Note: the PDK is modified. The flow below ran on ASAP7 with modified .lib files, in which the cells' delays, pin capacitances and power were randomly rescaled. The results are therefore not those of the original ASAP7. The other PDK files (.lef, .gds, wire RC) are unchanged.

`config.mk`:
```
export PLATFORM = asap7
export DESIGN_NAME = sms_trigger_driver
export DESIGN_NICKNAME = d
export VERILOG_FILES = /design/src/rtl/sms_trigger_driver.sv
export SDC_FILE = /design/constraint.sdc
export NUM_CORES = 1
export LEC_CHECK = 0
export BUFFER_PORTS_ARGS = -buffer_cell BUFx2_ASAP7_75t_R
export CORE_MARGIN = 2.5
export CORE_UTILIZATION = 48
export CORNER = WC
export DETAILED_ROUTE_END_ITERATION = 10
export GPL_TIMING_DRIVEN = 0
export PLACE_DENSITY = 0.77
export SYNTH_ARGS = -nofsm -noshare
export SYNTH_HDL_FRONTEND = slang
export SYNTH_SLANG_ARGS = --single-unit
export WC_NLDM_LIB_FILES = /design/modified/asap7sc7p5t_AO_RVT_SS_nldm_211120.lib /design/modified/asap7sc7p5t_INVBUF_RVT_SS_nldm_220122.lib /design/modified/asap7sc7p5t_OA_RVT_SS_nldm_211120.lib /design/modified/asap7sc7p5t_SIMPLE_RVT_SS_nldm_211120.lib /design/modified/asap7sc7p5t_SEQ_RVT_SS_nldm_220123.lib
```
`constraint.sdc`:
```
# times in ps, capacitances in fF
create_clock -name clk -period 285 [get_ports clk]
set_input_delay 14.25 -clock clk [delete_from_list [all_inputs] [get_ports clk]]
set_output_delay 14.25 -clock clk [all_outputs]
set_load 1 [all_outputs]
```
`src/rtl/sms_trigger_driver.sv`:
```
// ---------------------------------------------------------------------------
// sms_trigger_driver
//
// Drives the set (p) and reset (q) inputs of an external flip-flop card with
// fixed-width pulses. After each pulse it waits a recovery gap and then checks
// the card's fed-back output against the intended value.
//
// Parameters
//   PULSE_W  drive-pulse width in clk cycles (1..15)
//   GAP_W    low recovery gap after each pulse in clk cycles (1..15)
//
// Ports
//   clk         single clock, rising edge
//   rst_n       asynchronous active-low reset
//   req_set     request a set pulse on p
//   req_reset   request a reset pulse on q
//   req_toggle  request a pulse that flips the card, direction chosen from fb_c
//   level_en    requested steady level for l
//   fb_c        card's c output, fed back for checking
//   p, q        registered set / reset drive pulses (never high together)
//   l           registered copy of level_en
//   busy        high while an operation is in progress
//   done        one-cycle strobe at the end of an operation
//   err         one-cycle strobe on a request conflict or feedback mismatch
// ---------------------------------------------------------------------------
module sms_trigger_driver #(
  parameter int unsigned PULSE_W = 2,
  parameter int unsigned GAP_W   = 1
) (
  input  logic clk,
  input  logic rst_n,
  input  logic req_set,
  input  logic req_reset,
  input  logic req_toggle,
  input  logic level_en,
  input  logic fb_c,
  output logic p,
  output logic q,
  output logic l,
  output logic busy,
  output logic done,
  output logic err
);

  typedef enum logic [1:0] {
    IDLE  = 2'd0,
    PULSE = 2'd1,
    GAP   = 2'd2,
    CHECK = 2'd3
  } state_e;

  localparam logic [3:0] PULSE_CNT = 4'(PULSE_W);
  localparam logic [3:0] GAP_CNT   = 4'(GAP_W);

  state_e     state_q, state_d;
  logic [3:0] cnt_q, cnt_d;
  logic       target_q, target_d;
  logic       p_drv_q, p_drv_d;
  logic       q_drv_q, q_drv_d;
  logic       conflict_q, conflict_d;
  logic       l_q;

  // State register: every register clears asynchronously, so p/q drop the
  // moment rst_n falls, truncating any pulse in flight.
  always_ff @(posedge clk or negedge rst_n) begin
    if (!rst_n) begin
      state_q    <= IDLE;
      cnt_q      <= 4'd0;
      target_q   <= 1'b0;
      p_drv_q    <= 1'b0;
      q_drv_q    <= 1'b0;
      conflict_q <= 1'b0;
      l_q        <= 1'b0;
    end else begin
      state_q    <= state_d;
      cnt_q      <= cnt_d;
      target_q   <= target_d;
      p_drv_q    <= p_drv_d;
      q_drv_q    <= q_drv_d;
      conflict_q <= conflict_d;
      l_q        <= level_en;
    end
  end

  // Next-state logic. The one counter times both PULSE and GAP: it is loaded
  // on entry to each and the state moves on when it reaches 1.
  always_comb begin
    logic start;
    start      = 1'b0;
    state_d    = state_q;
    cnt_d      = cnt_q;
    target_d   = target_q;
    conflict_d = 1'b0;

    unique case (state_q)
      IDLE: begin
        cnt_d = 4'd0;
        if (req_set && req_reset) begin
          conflict_d = 1'b1;
        end else if (req_set) begin
          target_d = 1'b1;
          start    = 1'b1;
        end else if (req_reset) begin
          target_d = 1'b0;
          start    = 1'b1;
        end else if (req_toggle) begin
          target_d = ~fb_c;
          start    = 1'b1;
        end
        if (start) begin
          state_d = PULSE;
          cnt_d   = PULSE_CNT;
        end
      end
      PULSE: begin
        if (cnt_q <= 4'd1) begin
          state_d = GAP;
          cnt_d   = GAP_CNT;
        end else begin
          cnt_d = cnt_q - 4'd1;
        end
      end
      GAP: begin
        if (cnt_q <= 4'd1) begin
          state_d = CHECK;
          cnt_d   = 4'd0;
        end else begin
          cnt_d = cnt_q - 4'd1;
        end
      end
      CHECK: begin
        state_d = IDLE;
      end
      default: begin
        state_d = IDLE;
        cnt_d   = 4'd0;
      end
    endcase

    // Drive registers are computed from the next state so p/q line up
    // exactly with the PULSE state while still coming straight from flops.
    p_drv_d = (state_d == PULSE) &&  target_d;
    q_drv_d = (state_d == PULSE) && !target_d;
  end

  // Outputs. err combines the registered conflict strobe with the live
  // feedback comparison made during CHECK.
  always_comb begin
    p    = p_drv_q;
    q    = q_drv_q;
    l    = l_q;
    busy = (state_q != IDLE);
    done = (state_q == CHECK);
    err  = conflict_q | ((state_q == CHECK) && (fb_c != target_q));
  end

endmodule
```
`asap7_excerpts/config.mk`:
```
# From asap7/config.mk (excerpt)
# A value set with ?= is a default, which the design's own settings replace.
export DONT_USE_CELLS          = *x1p*_ASAP7* *xp*_ASAP7*
export DONT_USE_CELLS          += SDF* ICG*
export IO_PLACER_H             ?= M4
export IO_PLACER_V             ?= M5
export MIN_ROUTING_LAYER       ?= M2
export MIN_CLK_ROUTING_LAYER   ?= M4
export MAX_ROUTING_LAYER       ?= M7
```
`asap7_excerpts/tech.lef`:
```
# From asap7/lef/asap7_tech_1x_201209.lef (excerpt)
LAYER M1
  TYPE ROUTING ;
  DIRECTION VERTICAL ;
  PITCH 0.036 ;
  WIDTH 0.018 ;
END M1
LAYER M2
  TYPE ROUTING ;
  DIRECTION HORIZONTAL ;
  WIDTH 0.018 ;
  PITCH 0.045 0.036 ;
END M2
LAYER M3
  TYPE ROUTING ;
  DIRECTION VERTICAL ;
  PITCH 0.036 ;
  WIDTH 0.018 ;
END M3
LAYER M4
  TYPE ROUTING ;
  DIRECTION HORIZONTAL ;
  PITCH 0.048 ;
  WIDTH 0.024 ;
END M4
LAYER M5
  TYPE ROUTING ;
  DIRECTION VERTICAL ;
  PITCH 0.048 ;
  WIDTH 0.024 ;
END M5
LAYER M6
  TYPE ROUTING ;
  DIRECTION HORIZONTAL ;
  PITCH 0.064 ;
  WIDTH 0.032 ;
END M6
LAYER M7
  TYPE ROUTING ;
  DIRECTION VERTICAL ;
  PITCH 0.064 ;
  WIDTH 0.032 ;
  TYPE ROUTING ;
  DIRECTION VERTICAL ;
END M7
# From asap7/lef/asap7sc7p5t_28_R_1x_220121a.lef (excerpt)
SITE asap7sc7p5t
  CLASS CORE ;
  SIZE 0.054 BY 0.270 ;
END asap7sc7p5t
```
`asap7_excerpts/setRC.tcl`:
```
# From asap7/setRC.tcl (excerpt)
# Resistance in kohm and capacitance in fF, per um of wire. Final timing uses extracted values instead.
set_layer_rc -layer M2 -resistance 4.62311E-02 -capacitance 1.84542E-01
set_layer_rc -layer M3 -resistance 3.63251E-02 -capacitance 1.53955E-01
set_layer_rc -layer M4 -resistance 2.03083E-02 -capacitance 1.89434E-01
set_layer_rc -layer M5 -resistance 1.93005E-02 -capacitance 1.71593E-01
set_layer_rc -layer M6 -resistance 1.18619E-02 -capacitance 1.76146E-01
set_layer_rc -layer M7 -resistance 1.25311E-02 -capacitance 1.47030E-01
set_wire_rc -signal -resistance 3.23151E-02 -capacitance 1.73323E-01
set_wire_rc -clock -resistance 5.13971E-02 -capacitance 1.44549E-01
```
`asap7_excerpts/modified/cells.lib`:
```
/* modified .lib: these are not the original PDK's values */
/* An excerpt, not the whole library; the values are the modified ones that the flow read. Cells:
   for some kinds of gate, the type with the most instances after synthesis of run 1. Some cells of
   the worst setup path after synthesis of run 1 are included. Some of that path's arcs have their
   delay table, with only the index points near the path's slews and loads. Where several tables fit
   an arc's edges, the slowest sets its delay; tables that set no delay on this path are left out.
   Further tables are examples, with their first few index points only. Units and nominal
   conditions, the same in each file, are given once. Everything else is left out. */
/* /design/modified/asap7sc7p5t_AO_RVT_SS_nldm_211120.lib (modified) */
library (asap7sc7p5t_AO_RVT_SS_nldm_211120) {
  delay_model : table_lookup;
  capacitive_load_unit (1,ff);
  leakage_power_unit : "1pW";
  time_unit : "1ps";
  voltage_unit : "1V";
  nom_voltage : 0.63;
  lu_table_template (delay_template_7x7_x1) {
    variable_1 : input_net_transition;
    variable_2 : total_output_net_capacitance;
  }
  power_lut_template (power_template_7x7_x1) {
    variable_1 : input_transition_time;
    variable_2 : total_output_net_capacitance;
  }
  cell (AO21x1_ASAP7_75t_R) {
    area : 0.08748;
    leakage_power () {
      value : 1483.88;
    }
    pin (Y) {
      direction : output;
      function : "(A1 * A2) + (B)";
      max_capacitance : 46.08;
      timing () {
        related_pin : "A1";
        timing_sense : positive_unate;
        timing_type : combinational;
        cell_rise (delay_template_7x7_x1) {
          index_1 ("5, 10, 20");
          index_2 ("0.72, 1.44");
          values ( \
            "22.0774, 26.7753", \
            "23.2071, 27.9078", \
            "25.3922, 30.0623" \
          );
        }
      }
      internal_power () {
        related_pin : "B";
        when : "(!A1 * !A2)";
        rise_power (power_template_7x7_x1) {
          index_1 ("5, 10, 20");
          index_2 ("0.72, 1.44, 2.88");
          values ( \
            "0.0825674, 0.085276, 0.087346", \
            "0.0801757, 0.0829891, 0.0852547", \
            "0.0757783, 0.0782676, 0.0810863" \
          );
        }
      }
    }
    pin (A1) {
      direction : input;
      capacitance : 0.519651;
      rise_capacitance : 0.519651;
      fall_capacitance : 0.512131;
    }
    pin (A2) {
      direction : input;
      capacitance : 0.533535;
      rise_capacitance : 0.533294;
      fall_capacitance : 0.533535;
    }
    pin (B) {
      direction : input;
      capacitance : 0.534432;
      rise_capacitance : 0.530594;
      fall_capacitance : 0.534432;
    }
  }
}
/* /design/modified/asap7sc7p5t_INVBUF_RVT_SS_nldm_220122.lib (modified) */
library (asap7sc7p5t_INVBUF_RVT_SS_nldm_211120) {
  lu_table_template (delay_template_7x7_x1) {
    variable_1 : input_net_transition;
    variable_2 : total_output_net_capacitance;
  }
  power_lut_template (power_template_7x7_x1) {
    variable_1 : input_transition_time;
    variable_2 : total_output_net_capacitance;
  }
  cell (BUFx6f_ASAP7_75t_R) {
    area : 0.1458;
    leakage_power () {
      value : 4469.59;
    }
    pin (Y) {
      direction : output;
      function : "A";
      max_capacitance : 184.32;
      timing () {
        related_pin : "A";
        timing_sense : positive_unate;
        timing_type : combinational;
        cell_fall (delay_template_7x7_x1) {
          index_1 ("10, 20, 40, 80");
          index_2 ("2.88, 5.76");
          values ( \
            "30.1369, 34.0853", \
            "34.2818, 38.3091", \
            "42.4697, 46.5245", \
            "54.5266, 58.8863" \
          );
        }
      }
    }
    pin (A) {
      direction : input;
      capacitance : 0.962546;
      rise_capacitance : 0.962546;
      fall_capacitance : 0.961497;
    }
  }
  cell (INVx1_ASAP7_75t_R) {
    area : 0.04374;
    leakage_power () {
      value : 558.655;
    }
    pin (Y) {
      direction : output;
      function : "!A";
      max_capacitance : 46.08;
      timing () {
        related_pin : "A";
        timing_sense : negative_unate;
        timing_type : combinational;
        cell_rise (delay_template_7x7_x1) {
          index_1 ("5, 10");
          index_2 ("0.72, 1.44");
          values ( \
            "8.74371, 12.8685", \
            "10.3008, 14.4541" \
          );
        }
      }
      internal_power () {
        related_pin : "A";
        rise_power (power_template_7x7_x1) {
          index_1 ("5, 10, 20");
          index_2 ("0.72, 1.44");
          values ( \
            "0.104507, 0.106121", \
            "0.10152, 0.10382", \
            "0.0980968, 0.0996867" \
          );
        }
      }
    }
    pin (A) {
      direction : input;
      capacitance : 0.497739;
      rise_capacitance : 0.497739;
      fall_capacitance : 0.497176;
    }
  }
}
/* /design/modified/asap7sc7p5t_OA_RVT_SS_nldm_211120.lib (modified) */
library (asap7sc7p5t_OA_RVT_SS_nldm_211120) {
  lu_table_template (delay_template_7x7_x1) {
    variable_1 : input_net_transition;
    variable_2 : total_output_net_capacitance;
  }
  cell (OA211x2_ASAP7_75t_R) {
    area : 0.11664;
    leakage_power () {
      value : 2671.22;
    }
    pin (Y) {
      direction : output;
      function : "(A1 * B * C) + (A2 * B * C)";
      max_capacitance : 92.16;
      timing () {
        related_pin : "B";
        timing_sense : positive_unate;
        timing_type : combinational;
        when : "(A1 * A2 * C)";
        cell_fall (delay_template_7x7_x1) {
          index_1 ("20, 40");
          index_2 ("1.44, 2.88, 5.76");
          values ( \
            "80.6001, 89.3119, 102.986", \
            "90.4343, 99.1402, 112.88" \
          );
        }
      }
    }
    pin (A1) {
      direction : input;
      capacitance : 0.533971;
      rise_capacitance : 0.531064;
      fall_capacitance : 0.533971;
    }
    pin (A2) {
      direction : input;
      capacitance : 0.568056;
      rise_capacitance : 0.568056;
      fall_capacitance : 0.567525;
    }
    pin (B) {
      direction : input;
      capacitance : 0.430632;
      rise_capacitance : 0.430632;
      fall_capacitance : 0.424723;
    }
    pin (C) {
      direction : input;
      capacitance : 0.442684;
      rise_capacitance : 0.442684;
      fall_capacitance : 0.434557;
    }
  }
}
/* /design/modified/asap7sc7p5t_SIMPLE_RVT_SS_nldm_211120.lib (modified) */
library (asap7sc7p5t_SIMPLE_RVT_SS_nldm_211120) {
  lu_table_template (delay_template_7x7_x1) {
    variable_1 : input_net_transition;
    variable_2 : total_output_net_capacitance;
  }
  cell (AND2x2_ASAP7_75t_R) {
    area : 0.08748;
    leakage_power () {
      value : 2597.23;
    }
    pin (Y) {
      direction : output;
      function : "(A * B)";
      max_capacitance : 92.16;
      timing () {
        related_pin : "A";
        timing_sense : positive_unate;
        timing_type : combinational;
        cell_rise (delay_template_7x7_x1) {
          index_1 ("5, 10, 20");
          index_2 ("1.44, 2.88, 5.76");
          values ( \
            "24.0819, 28.9105, 37.4153", \
            "25.2954, 30.1217, 38.6324", \
            "27.5248, 32.336, 40.8441" \
          );
        }
      }
    }
    pin (A) {
      direction : input;
      capacitance : 0.438546;
      rise_capacitance : 0.438546;
      fall_capacitance : 0.428411;
    }
    pin (B) {
      direction : input;
      capacitance : 0.48058;
      rise_capacitance : 0.48009;
      fall_capacitance : 0.48058;
    }
  }
  cell (MAJx2_ASAP7_75t_R) {
    area : 0.13122;
    leakage_power () {
      value : 1883.45;
    }
    pin (Y) {
      direction : output;
      function : "(A * B) + (A * C) + (B * C)";
      max_capacitance : 92.16;
      timing () {
        related_pin : "A";
        timing_sense : positive_unate;
        timing_type : combinational;
        cell_rise (delay_template_7x7_x1) {
          index_1 ("5, 10");
          index_2 ("1.44, 2.88");
          values ( \
            "42.1743, 50.0073", \
            "44.2031, 52.0143" \
          );
        }
      }
    }
    pin (A) {
      direction : input;
      capacitance : 0.466939;
      rise_capacitance : 0.466699;
      fall_capacitance : 0.466939;
    }
    pin (B) {
      direction : input;
      capacitance : 0.878833;
      rise_capacitance : 0.871777;
      fall_capacitance : 0.878833;
    }
    pin (C) {
      direction : input;
      capacitance : 0.741402;
      rise_capacitance : 0.741402;
      fall_capacitance : 0.739968;
    }
  }
  cell (NAND2x1_ASAP7_75t_R) {
    area : 0.08748;
    leakage_power () {
      value : 1111.69;
    }
    pin (Y) {
      direction : output;
      function : "(!A) + (!B)";
      max_capacitance : 46.08;
      timing () {
        related_pin : "A";
        timing_sense : negative_unate;
        timing_type : combinational;
        cell_rise (delay_template_7x7_x1) {
          index_1 ("5, 10, 20");
          index_2 ("0.72, 1.44, 2.88");
          values ( \
            "12.2279, 16.1052, 23.6965", \
            "13.5711, 17.4817, 25.1044", \
            "16.461, 20.3478, 27.9708" \
          );
        }
      }
    }
    pin (A) {
      direction : input;
      capacitance : 0.795413;
      rise_capacitance : 0.795413;
      fall_capacitance : 0.767481;
    }
    pin (B) {
      direction : input;
      capacitance : 0.795022;
      rise_capacitance : 0.794943;
      fall_capacitance : 0.795022;
    }
  }
  cell (NOR2x1_ASAP7_75t_R) {
    area : 0.08748;
    leakage_power () {
      value : 1163.18;
    }
    pin (Y) {
      direction : output;
      function : "(!A * !B)";
      max_capacitance : 46.08;
      timing () {
        related_pin : "A";
        timing_sense : negative_unate;
        timing_type : combinational;
        cell_rise (delay_template_7x7_x1) {
          index_1 ("5, 10");
          index_2 ("0.72, 1.44, 2.88");
          values ( \
            "11.4347, 15.2477, 22.7907", \
            "12.773, 16.6143, 24.1883" \
          );
        }
      }
    }
    pin (A) {
      direction : input;
      capacitance : 0.911999;
      rise_capacitance : 0.885699;
      fall_capacitance : 0.911999;
    }
    pin (B) {
      direction : input;
      capacitance : 0.926984;
      rise_capacitance : 0.926984;
      fall_capacitance : 0.925313;
    }
  }
  cell (OR2x2_ASAP7_75t_R) {
    area : 0.08748;
    pin (Y) {
      direction : output;
      function : "(A) + (B)";
      max_capacitance : 92.16;
      timing () {
        related_pin : "B";
        timing_sense : positive_unate;
        timing_type : combinational;
        cell_fall (delay_template_7x7_x1) {
          index_1 ("20, 40");
          index_2 ("1.44, 2.88");
          values ( \
            "41.1226, 46.671", \
            "47.7384, 53.2428" \
          );
        }
      }
    }
    pin (A) {
      direction : input;
      capacitance : 0.387888;
      rise_capacitance : 0.381007;
      fall_capacitance : 0.387888;
    }
    pin (B) {
      direction : input;
      capacitance : 0.399193;
      rise_capacitance : 0.399193;
      fall_capacitance : 0.398368;
    }
  }
  cell (OR2x4_ASAP7_75t_R) {
    area : 0.11664;
    leakage_power () {
      value : 3065.83;
    }
    pin (Y) {
      direction : output;
      function : "(A) + (B)";
      max_capacitance : 184.32;
    }
    pin (A) {
      direction : input;
      capacitance : 0.386187;
      rise_capacitance : 0.379783;
      fall_capacitance : 0.386187;
    }
    pin (B) {
      direction : input;
      capacitance : 0.39879;
      rise_capacitance : 0.39879;
      fall_capacitance : 0.39823;
    }
  }
  cell (TIEHIx1_ASAP7_75t_R) {
    area : 0.04374;
    leakage_power () {
      value : 1.01567;
    }
    pin (H) {
      direction : output;
      function : "1";
    }
  }
  cell (XOR2x1_ASAP7_75t_R) {
    area : 0.17496;
    leakage_power () {
      value : 3370.32;
    }
    pin (Y) {
      direction : output;
      function : "(A * !B) + (!A * B)";
      max_capacitance : 46.08;
      timing () {
        related_pin : "B";
        timing_sense : positive_unate;
        timing_type : combinational;
        when : "!A";
        cell_fall (delay_template_7x7_x1) {
          index_1 ("10, 20, 40");
          index_2 ("0.72, 1.44");
          values ( \
            "45.4301, 49.2799", \
            "48.7634, 52.9037", \
            "56.9745, 60.7696" \
          );
        }
      }
    }
    pin (A) {
      direction : input;
      capacitance : 1.46388;
      rise_capacitance : 1.46388;
      fall_capacitance : 1.44692;
    }
    pin (B) {
      direction : input;
      capacitance : 1.47188;
      rise_capacitance : 1.47188;
      fall_capacitance : 1.42362;
    }
  }
}
/* /design/modified/asap7sc7p5t_SEQ_RVT_SS_nldm_220123.lib (modified) */
library (asap7sc7p5t_SEQ_RVT_SS_nldm_220123) {
  lu_table_template (delay_template_7x7) {
    variable_1 : input_net_transition;
    variable_2 : total_output_net_capacitance;
  }
  power_lut_template (passive_power_template_7x1) {
    variable_1 : input_transition_time;
  }
  cell (DFFASRHQNx1_ASAP7_75t_R) {
    area : 0.37908;
    leakage_power () {
      value : 3563.91;
    }
    pin (QN) {
      direction : output;
      function : "IQN";
      max_capacitance : 46.08;
      timing () {
        related_pin : "CLK";
        timing_sense : non_unate;
        timing_type : rising_edge;
        cell_fall (delay_template_7x7) {
          index_1 ("5, 10, 20");
          index_2 ("0.72, 1.44, 2.88");
          values ( \
            "65.8831, 73.5527, 85.1931", \
            "67.3855, 75.0723, 86.715", \
            "70.4208, 78.0884, 89.7351" \
          );
        }
      }
    }
    pin (CLK) {
      direction : input;
      capacitance : 0.420963;
      rise_capacitance : 0.420963;
      fall_capacitance : 0.420394;
      internal_power () {
        when : "(!D * !RESETN * !SETN * !QN)";
        rise_power (passive_power_template_7x1) {
          index_1 ("5, 10, 20");
          values ( \
            "0.137974, 0.136952, 0.135334" \
          );
        }
      }
    }
    pin (D) {
      direction : input;
      capacitance : 0.511977;
      rise_capacitance : 0.511977;
      fall_capacitance : 0.506042;
    }
    pin (RESETN) {
      direction : input;
      capacitance : 0.682904;
      rise_capacitance : 0.682904;
      fall_capacitance : 0.680034;
    }
    pin (SETN) {
      direction : input;
      capacitance : 0.995618;
      rise_capacitance : 0.995618;
      fall_capacitance : 0.995123;
    }
    ff (IQN,IQNN) {
      clear : "!SETN";
      clocked_on : "CLK";
      next_state : "!D";
      preset : "!RESETN";
    }
  }
}
```
The following results are with the modified .lib, not the original.
Cells and area after synthesis of run 1, for the excerpt's cell types

Instances and area:

| cell                         | number | area of all instances (sq um) |
|---|---|---|
| INVx1                        | 12     | 0.525 |
| DFFASRHQNx1                  | 11     | 4.170 |
| AO21x1                       | 6      | 0.525 |
| AND2x2                       | 4      | 0.350 |
| OA211x2                      | 3      | 0.350 |
| NAND2x1                      | 3      | 0.262 |
| NOR2x1                       | 3      | 0.262 |
| BUFx6f                       | 2      | 0.292 |
| OR2x4                        | 2      | 0.233 |
| XOR2x1                       | 1      | 0.175 |
| MAJx2                        | 1      | 0.131 |
| OR2x2                        | 1      | 0.087 |
| TIEHIx1                      | 1      | 0.044 |
| types not in the excerpt (9) | 17     | 1.808 |
| total                        | 67     | 9.215 |

Worst setup path after synthesis of run 1, arc by arc

No wires, ideal clock.

Path type: register -> register
Clock arrival at the launching flip-flop: 0.0 ps

Arcs:

| cell        | arc       | edge in and out | slew at the input (ps) | fanout | output load (fF) | cell delay (ps) |
|---|---|---|---|---|---|---|
| DFFASRHQNx1 | CLK to QN | rise to fall    | 0.0                    | 1      | 0.96             | 66.9 |
| BUFx6f      | A to Y    | fall to fall    | 31.4                   | 7      | 4.55             | 41.3 |
| XOR2x1      | B to Y    | fall to fall    | 18.3                   | 2      | 0.93             | 49.4 |
| OA211x2     | B to Y    | fall to fall    | 33.5                   | 1      | 0.40             | 80.9 |
| OR2x2       | B to Y    | fall to fall    | 26.8                   | 1      | 0.96             | 41.5 |
| BUFx6f      | A to Y    | fall to fall    | 16.3                   | 1      | 0.51             | 29.4 |

Arrival time: 309.6 ps
Required time: 276.0 ps
Setup slack: -33.5 ps

The following results are with the modified .lib, not the original.
==> results.yml, run 1 <==
outcome:
  status: "complete, but fails checks"
  failed_checks: "setup timing"
yosys:
  synth-seq-cells: 11
  synth_seq_area_share_pct: 45.3
  synth_common_cells: "INVx1 (12), DFFASRHQNx1 (11), AO21x1 (6)"
  yosysMostFrequentCell: "INVx1"
  ys_warn_count: 1
  syn_area_per_cell_sq_um: 0.138
  synthTopCellsByArea: "DFFASRHQNx1 (45%), AO21x1 (5.7%), INVx1 (5.7%)"
  post_synth_num_cell_types: 22
  yosys.area.top_type_share_pct: 45.3
  yosysTopAreaCell: "DFFASRHQNx1"
  synth_cells: 67
  syn_area_sq_um: 9.22
  synthFlopType: "DFFASRHQNx1"
  postSynth.asyncResetShare_pct: 100
clock_tree:
  cts-root-buf: "BUFx2"
  clk_latency_ps: 68
  htreeDepth: 1
  cts_sinks: 11
  clk_pin_slew_worst_paths_ps: 37
  cts_buffers: 3
  cts_buffer_depth: 2
  cts_tree: "done"
cells_and_area:
  nNetsFinal: 115
  nFillCells: 107
  fin_area_sq_um: 12.9
  instances_no_fill: 137
  areaGrowthSynthToFinish_pct: 40.5
  layout.area.seq_sq_um: 4.17
  multiInputGateArea_sq_um: 4.24
  antenna-diode-count: 0
  layout-drive-gt1-share_pct: 46.7
route:
  wl_per_cell_um: 1.34
  drtAntennaViolNets: 0
  drt_iter0_drc: 35
  route.detailed.drc: 0
  routed_wl_um: 183
  vias: 680
  via_per_inst: 4.96
  first_pass_iters: 2
worst_setup_path:
  crit_end: "err"
  crit_slowest_cell: "DFFASRHQNx1"
  worstReg2RegEnd: "p"
  slowest_delay_ps: 79
  rrSetupSlack_ps: -18
  criticalPathCategory: "reg2out"
  worst_ep_arrival_time_ps: 295
  worst-path-max-fanout: 6
  worstPathCellList: "BUFx6f > OR2x6 > OAI21x1 > BUFx3"
  end_kind: "output port"
  r2r_start: "state_q[1]"
  required_ps: 271
  startpoint_type: "flip-flop"
  timing.critical_path.from: "state_q[1]"
  rr_worst_depth: 6
sta:
  worst_hold_slack_ps: 11.7
  setup_tns_ps: -94.0
  post-route-min-period_ps: 310
  layout_setup_ws_ps: -24.5
  clock.fmax_mhz: 3230
  slew_viol_final: 0
  finClkSkew_ps: 4.43
  finalCritPeriodShare_pct: 109
  setup_viol: 6
  rsz0062_at_grt: "yes"
  hold_viol: 0
  worst_slew_pin_slew_ps: 86.9
  maxSlewHeadroom_pct: 72.9
grt:
  grt_pass1_vias: 677
  grt.total_usage_pct: 2.65
  grt_max_degree: 12
  grt_pass1_wl_um: 299
  grt_overflow_total: 0
power_and_ir_drop:
  ir_drop_mv: 5.69
  p_leak_nw: 121
  p_per_area_nw_per_um2: 13300
floorplanning:
  ios: 13
  die_area_sq_um: 88.0
  fp.dieW_um: 9.38
  num_rows: 15
  initial_core_util_pct: 52.7
  dieHeight_um: 9.38
  core-area_sq_um: 17.5
min_path:
  hp-class: "in2async"
placed_design:
  dp_worst_setup_slack_ps: -44.5
  placed_area_sq_um: 11.4
  portBuffers: 12
  dp.cells: 119
  place_congestion: 0.494
  dp_hpwl_um: 128
run:
  maxCapViolations: 0
==> per-layer routing <==
| metal | global-route usage [%] | routed length [um] | up-vias |
|---|---|---|---|
| M1 | - | - | 284 |
| M2 | 4.19 | 62 | 364 |
| M3 | 5.20 | 84 | 23 |
| M4 | 2.41 | 25 | 9 |
| M5 | 1.26 | 11 | 0 |
| M6 | 0 | 0 | 0 |
| M7 | 0 | 0 | - |
==> layout make-up <==
type / count / area share [%]
tie: 11 / 3.72
tap: 30 / 6.76
inverter: 13 / 4.73
sequential: 11 / 32.2
clock buffer: 4 / 2.25
multi-input combinational: 40 / 32.8
buffer: 1 / 1.13
timing repair buffer: 27 / 16.4
==> how the worst min path moves through the flow <==
| stage | startpoint | endpoint | cells past startpoint |
|---|---|---|---|
| global placement | level_en | l | 1 |
| detailed placement | level_en | l | 1 |
| floorplan | rst_n | cnt_q[0] | 0 |
| CTS | rst_n | cnt_q[2] | 3 |
| global route | level_en | l | 3 |
| finish | rst_n | cnt_q[0] | 3 |
==> per-stage QoR <==
stage | total power [mW] | util [%]
3_3_place_gp | 0.138 | 65.2
3_5_place_dp | 0.138 | 65.2
2_1_floorplan | 0.122 | -
4_1_cts | 0.167 | 71.6
5_1_grt | 0.181 | 74.0
6_report | 0.172 | 74.0
==> power by group <==
group          switching, mW  internal, mW
logic                 0.0521        0.0604
clock network         0.0111       0.00913
registers            0.00940        0.0302
==> cells by family (layout without fill, tap and decap cells) <==
family | count (synthesis) | count (layout) | synth area share [%]
flops | 11 | 11 | 45.3
buf+inv | 15 | 45 | 9.49
other cells | 1 | 11 | 0.475
simple gates | 18 | 18 | 18.0
xor+xnor | 2 | 2 | 3.64
compound gates | 19 | 19 | 21.7
fa+ha+maj | 1 | 1 | 1.42
==> flip-flops by register name, indices dropped and copies added, names as in the netlist <==
register    flops
cnt_q           4
conflict_q      1
l               1
p               1
q               1
state_q         2
target_q        1
==> worst max-delay path, delay by kind of cell (launching register included) <==
family / cells / cell delay (ps)
buffers and inverters: 2 / 78
AOI/OAI and AO/OA: 1 / 25
and+or+nand+nor: 1 / 44
DFF: 1 / 79
==> cells in the final DEF, fill, tap and decap left out, types with 2 or more instances in the layout <==
cell type / Yosys / routed
AND2x2: 4 / 3
AND3x1: 2 / 2
AO21x1: 6 / 6
AO32x1: 2 / 2
AOI21x1: 2 / 2
BUFx2: 0 / 20
BUFx3: 0 / 11
DFFASRHQNx1: 11 / 11
INVx1: 12 / 11
NAND2x1: 3 / 3
NOR2x1: 3 / 3
OA211x2: 3 / 3
OA21x2: 3 / 3
OAI21x1: 3 / 3
OR3x1: 2 / 2
TIEHIx1: 1 / 11
==> repair_timing <==
item / in CTS / in global routing
setup buffers: 5 / 4
pin swaps: 3 / 2
setup endpoints to repair: 5 / 7
hold endpoints to repair: 15 / 0
resized for setup: 4 / 2
hold buffers: 6 / 0
No activity file was read; power rests on OpenSTA's default activity.
==> run 2, diff against run 1 <==
--- a/config.mk
+++ b/config.mk
@@ -6,12 +6,12 @@
 export NUM_CORES = 1
 export LEC_CHECK = 0
 export BUFFER_PORTS_ARGS = -buffer_cell BUFx2_ASAP7_75t_R
-export CORE_MARGIN = 2.5
-export CORE_UTILIZATION = 48
+export CORE_MARGIN = 1
+export CORE_UTILIZATION = 53
 export CORNER = WC
 export DETAILED_ROUTE_END_ITERATION = 10
 export GPL_TIMING_DRIVEN = 0
-export PLACE_DENSITY = 0.77
+export PLACE_DENSITY = 0.81
 export SYNTH_ARGS = -nofsm -noshare
 export SYNTH_HDL_FRONTEND = slang
 export SYNTH_SLANG_ARGS = --single-unit
==> constraint.sdc (replaced) <==
# times in ps, capacitances in fF
create_clock -name clk -period 330 [get_ports clk]
set_input_delay 16.5 -clock clk [delete_from_list [all_inputs] [get_ports clk]]
set_output_delay 16.5 -clock clk [all_outputs]
set_load 1 [all_outputs]
The following results are with the modified .lib, not the original.
==> run 2 against run 1 <==
Against the previous run: the flow still finishes with violations (setup timing); final cell count down 0.73%; core utilization up 3.1 points; cell area down 1.0%; largest power group unchanged.
==> results.yml, run 2 (same netlist as run 1, synthesis figures left out) <==
cells_and_area:
  antenna-diode-count: 0
  largest_registers: "cnt_q (4), state_q (2)"
  fin_area_sq_um: 12.8
  layout-drive-gt1-share_pct: 45.3
  regMostFlops: "cnt_q"
  final_common_cell: "BUFx2"
  final_util_pct: 77.1
  instances_no_fill: 136
  final_cell_mix: "BUFx2 (20), INVx1 (12), DFFASRHQNx1 (11), TIEHIx1 (11), BUFx3 (8)"
  largest_reg_flops: 4
  areaGrowthSynthToFinish_pct: 39.1
  nNetsFinal: 114
outcome:
  failed_checks: "setup timing"
  status: "complete, but fails checks"
grt:
  grt_pass1_wl_um: 268
  grt_overflow_total: 0
  grt.total_usage_pct: 6.08
  grt_max_degree: 12
  grt_pass1_vias: 673
placed_design:
  place_congestion: 0.496
  dp.cells: 119
  dp_hpwl_um: 120
  placed_area_sq_um: 11.4
  portBuffers: 12
clock_tree:
  cts_sinks: 11
  htreeDepth: 1
  cts-root-buf: "BUFx2"
  cts_buffer_depth: 2
  clk_pin_slew_worst_paths_ps: 41
  cts_tree: "done"
  clk_latency_ps: 71
  cts_buffers: 3
route:
  routed_wl_um: 175
  vias: 728
  wl_m4_um: 18
  drt_iter0_drc: 8
  m2Wirelength_um: 57
  route.detailed.drc: 0
  first_pass_iters: 2
  drtAntennaViolNets: 0
  wl_per_cell_um: 1.29
  dr_wl_m3_um: 93
  via_per_inst: 5.35
floorplanning:
  num_rows: 15
  ios: 13
  initial_core_util_pct: 55.4
  dieHeight_um: 6.17
  fp.dieW_um: 6.17
  core-area_sq_um: 16.6
  die_area_sq_um: 38.1
sta:
  rsz0062_at_grt: "yes"
  maxSlewHeadroom_pct: 72.8
  setup_viol: 1
  finClkSkew_ps: 5.13
  post-route-min-period_ps: 330
  clock.fmax_mhz: 3030
  layout_setup_ws_ps: -0.428
  slew_viol_final: 0
  worst_hold_slack_ps: 8.31
  hold_viol: 0
  finalCritPeriodShare_pct: 100
  worst_slew_pin_slew_ps: 87.2
worst_setup_path:
  end_kind: "flip-flop"
  criticalPathCategory: "reg2reg"
  worst-path-max-fanout: 5
  startpoint_type: "flip-flop"
  worst_ep_arrival_time_ps: 398
  required_ps: 398
power_and_ir_drop:
  ir_drop_mv: 4.57
  p_per_area_nw_per_um2: 11600
  p_leak_nw: 120
  finalPower_mw: 0.148
run:
  maxCapViolations: 0
min_path:
  hp-class: "in2reg"
-- run 2: path summary, 6_finish.rpt --
check	start	end	slack (ps)	depth (start not counted)
min	req_set	conflict_q	8	3
max	state_q[0]	cnt_q[1]	-0.4	4
min reg2reg	cnt_q[0]	cnt_q[0]	99	1
min in group asynchronous	rst_n	conflict_q	11	3
max in group asynchronous	rst_n	cnt_q[0]	291	3
max reg2reg	state_q[0]	cnt_q[1]	-0.4	4
-- run 2: worst max-delay path, cell delays in order (launching register included) --
cell	delay, ps
DFFASRHQNx1	105
XOR2x1	65
OA211x2	84
OR2x2	43
BUFx6f	30
-- run 2: per-stage QoR --
| stage | worst slack (ps) | setup TNS [ps] |
|---|---|---|
| after detailed placement | 0.972 | 0 |
| final | -0.428 | -0.428 |
| after CTS | 0.171 | 0 |
| after floorplan | 11.5 | 0 |
| after global placement | 1.54 | 0 |
| after global routing | -7.46 | -7.46 |
-- run 2: where the power goes --
part	total [mW]	internal, mW	switching [mW]
Combinational	0.0959	0.0511	0.0447
Sequential	0.0348	0.0260	0.00878
Clock	0.0177	0.00708	0.0106
Total	0.148	0.0842	0.0641
-- run 2: cell type report --
class	count	area, sq um
Tap cell	30	0.875
Inverter	13	0.583
Clock inverter	1	0.0729
Multi-Input combinational cell	40	4.18
Buffer	2	0.292
Timing Repair Buffer	25	1.94
Clock buffer	3	0.219
Tie cell	11	0.481
Sequential cell	11	4.17
Fill cell	81	3.81
-- run 2: timing repair --
| action | 4_1_cts | 5_1_grt |
|---|---|---|
| pin swaps | 1 | 0 |
| setup buffers | 4 | 3 |
| hold buffers | 6 | 0 |
| endpoints found under the setup margin | 2 | 2 |
| endpoints found under the hold margin | 15 | 0 |
| resized for setup | 2 | 0 |
-- run 2: routing by layer --
layer	vias up	share of wire (%)	global-route usage [%]
M7	-	0	0
M3	43	53	13.2
M2	392	33	11.4
M1	282	-	-
M4	11	10	2.34
M5	0	4.0	2.76
M6	0	0	0
==> run 3, diff against run 2 <==
--- a/config.mk
+++ b/config.mk
@@ -5,13 +5,14 @@
 export SDC_FILE = /design/constraint.sdc
 export NUM_CORES = 1
 export LEC_CHECK = 0
+export ABC_AREA = 1
 export BUFFER_PORTS_ARGS = -buffer_cell BUFx2_ASAP7_75t_R
 export CORE_MARGIN = 1
-export CORE_UTILIZATION = 53
+export CORE_UTILIZATION = 55
 export CORNER = WC
 export DETAILED_ROUTE_END_ITERATION = 10
 export GPL_TIMING_DRIVEN = 0
-export PLACE_DENSITY = 0.81
+export PLACE_DENSITY = 0.82
 export SYNTH_ARGS = -nofsm -noshare
 export SYNTH_HDL_FRONTEND = slang
 export SYNTH_SLANG_ARGS = --single-unit
The following results are with the modified .lib, not the original.
==> run 3 against run 2 <==
Against the previous run: the run now ends clean; combinational power up 22%; die area grew 8.4%; synthesized cell count increased by 22%; power rose by 17%; critical path depth down 1; final cell count grew 8.1%.
==> results.yml, run 3 <==
placed_design:
  dp.cells: 136
  placed_area_sq_um: 13.0
  portBuffers: 12
  dp_hpwl_um: 139
  place_congestion: 0.487
cells_and_area:
  layout-drive-gt1-share_pct: 33.0
  layout.area.seq_sq_um: 4.17
  regMostFlops: "cnt_q"
  antenna-diode-count: 0
  largest_registers: "cnt_q (4), state_q (2)"
  multiInputGateArea_sq_um: 5.34
  instances_no_fill: 147
  final_cell_mix: "BUFx2 (21), INVx1 (16), NAND2x1 (14)"
  largest_reg_flops: 4
  nNetsFinal: 123
  fin_area_sq_um: 13.8
  areaGrowthSynthToFinish_pct: 28.6
  final_util_pct: 73.2
  nFillCells: 102
  final_common_cell: "BUFx2"
yosys:
  synth_adder_area_share_pct: 0
  yosysMostFrequentCell: "INVx1"
  synthTopCellsByArea: "DFFASRHQNx1 (39%), NAND2x1 (11%), AOI21x1 (7.6%)"
  post_synth_num_cell_types: 19
  synth_common_cells: "INVx1 (16), NAND2x1 (14), DFFASRHQNx1 (11)"
  synth_comb_area_leader: "simple AND/OR/NAND/NOR gates"
  synth_cells: 82
  ys_warn_count: 1
  syn_area_per_cell_sq_um: 0.131
  synthFlopType: "DFFASRHQNx1"
  synth_seq_area_share_pct: 38.8
  synth_compound_area_share_pct: 11.7
  synth-xor-area-share_pct: 2.98
  syn_area_sq_um: 10.8
  synth-seq-cells: 11
  yosys.area.top_type_share_pct: 38.8
  postSynth.asyncResetShare_pct: 100
  synthSimpleGateAreaFrac_pct: 35.0
  yosysTopAreaCell: "DFFASRHQNx1"
route:
  wl_m4_um: 9
  m2Wirelength_um: 63
  drt_iter0_drc: 20
  vias: 730
  via_per_inst: 4.97
  dr_wl_m3_um: 89
  drtAntennaViolNets: 0
  routed.top_layer: "M5"
  route.detailed.drc: 0
  wl_per_cell_um: 1.15
  first_pass_iters: 2
  routed_wl_um: 169
clock_tree:
  cts_sinks: 11
  htreeDepth: 1
  cts_tree: "done"
  cts-root-buf: "BUFx2"
  cts_buffers: 3
  clk_pin_slew_worst_paths_ps: 37
  cts_buffer_depth: 2
  clk_latency_ps: 68
grt:
  grt_overflow_total: 0
  grt_max_degree: 12
  grt.total_usage_pct: 5.68
  grt_pass1_wl_um: 295
  grt_pass1_vias: 746
floorplanning:
  initial_core_util_pct: 56.9
  core-area_sq_um: 18.9
  dieHeight_um: 6.42
  die_area_sq_um: 41.3
  num_rows: 16
  fp.dieW_um: 6.42
  ios: 13
sta:
  worst_hold_slack_ps: 13.4
  setup_viol: 0
  worst_slew_pin_slew_ps: 86.0
  post-route-min-period_ps: 319
  clock.fmax_mhz: 3140
  maxSlewHeadroom_pct: 73.1
  slew_viol_final: 0
  finClkSkew_ps: 3.39
  hold_viol: 0
  rsz0062_at_grt: "yes"
  finalCritPeriodShare_pct: 96.6
power_and_ir_drop:
  p_per_area_nw_per_um2: 12500
  ir_drop_mv: 4.99
  finalPower_mw: 0.173
  p_leak_nw: 107
worst_setup_path:
  rr_worst_depth: 5
  criticalPathCategory: "reg2out"
  end_kind: "output port"
  worst_ep_arrival_time_ps: 302
  crit_slowest_cell: "DFFASRHQNx1"
  required_ps: 314
  worst-path-max-fanout: 4
  worstPathCellList: "XOR2x2 > OAI21x1 > BUFx3"
  slowest_delay_ps: 97
  startpoint_type: "flip-flop"
outcome:
  status: "finished clean"
min_path:
  hp-class: "in2async"
run:
  maxCapViolations: 0
run 3: cell count changes in the layout (fill, tap and decap cells not counted), moves of 4 or more:
cell,before,now
NAND2x1,3,14
BUFx3,8,2
NAND3x1,0,4
AOI21x1,2,7
NOR2x1,3,9
INVx1,12,16
AO21x1,6,1
run 3: cells by family (layout without fill, tap and decap cells):
family                    count (synthesis)  after routing
AOI/OAI and AO/OA                        10             10
DFF                                      11             11
xor gates and xnor gates                  2              2
other                                     1             11
and+or+nand+nor                          37             37
buffers and inverters                    21             44
run 3: area by class of cell:
class / count / share of cell area (%)
Sequential cell: 11 / 30.1
Timing Repair Buffer: 19 / 10.2
Multi-Input combinational cell: 49 / 38.6
Clock buffer: 4 / 2.11
Tap cell: 32 / 6.74
Inverter: 19 / 6.64
Tie cell: 11 / 3.48
Buffer: 2 / 2.11
run 3: where the power goes:
group          internal [mW]  switching, mW
combinational         0.0489         0.0683
clock                0.00788        0.00945
sequential            0.0283         0.0101
run 3: metal layers:
layer,global-route usage (%),vias up
M7,0,-
M6,0,0
M5,2.80,0
M4,1.92,11
M3,12.4,33
M2,10.5,390
M1,-,296
run 3: final timing paths:
check,end,start,slack (ps)
max in group asynchronous,cnt_q[3],rst_n,290
worst min-delay path,p,rst_n,13
worst min register to register,cnt_q[3],cnt_q[3],94
worst max register to register,cnt_q[0],state_q[0],66
worst max-delay path,err,target_q,11
min in group clk,target_q,fb_c,16
run 3: per-stage QoR:
stage	setup TNS, ps	setup slack (ps)
global route	-2.39	-2.39
detailed placement	0	63.9
floorplan	0	80.2
finish	0	11.2
global placement	0	73.2
CTS	0	3.77
run 3: worst max-delay path, delay by kind of cell, from the launching register on:
kind	cells	cell delay (ps)
flops	1	97
xor+xnor	1	78
buf+inv	1	37
compound gates	1	20
run 3: repair_timing:
item                                   in CTS  in global routing
setup buffers                               0                  1
setup endpoints to repair                   0                  1
gates resized for setup                     0                  1
hold buffers                                6                  0
endpoints found under the hold margin      14                  0
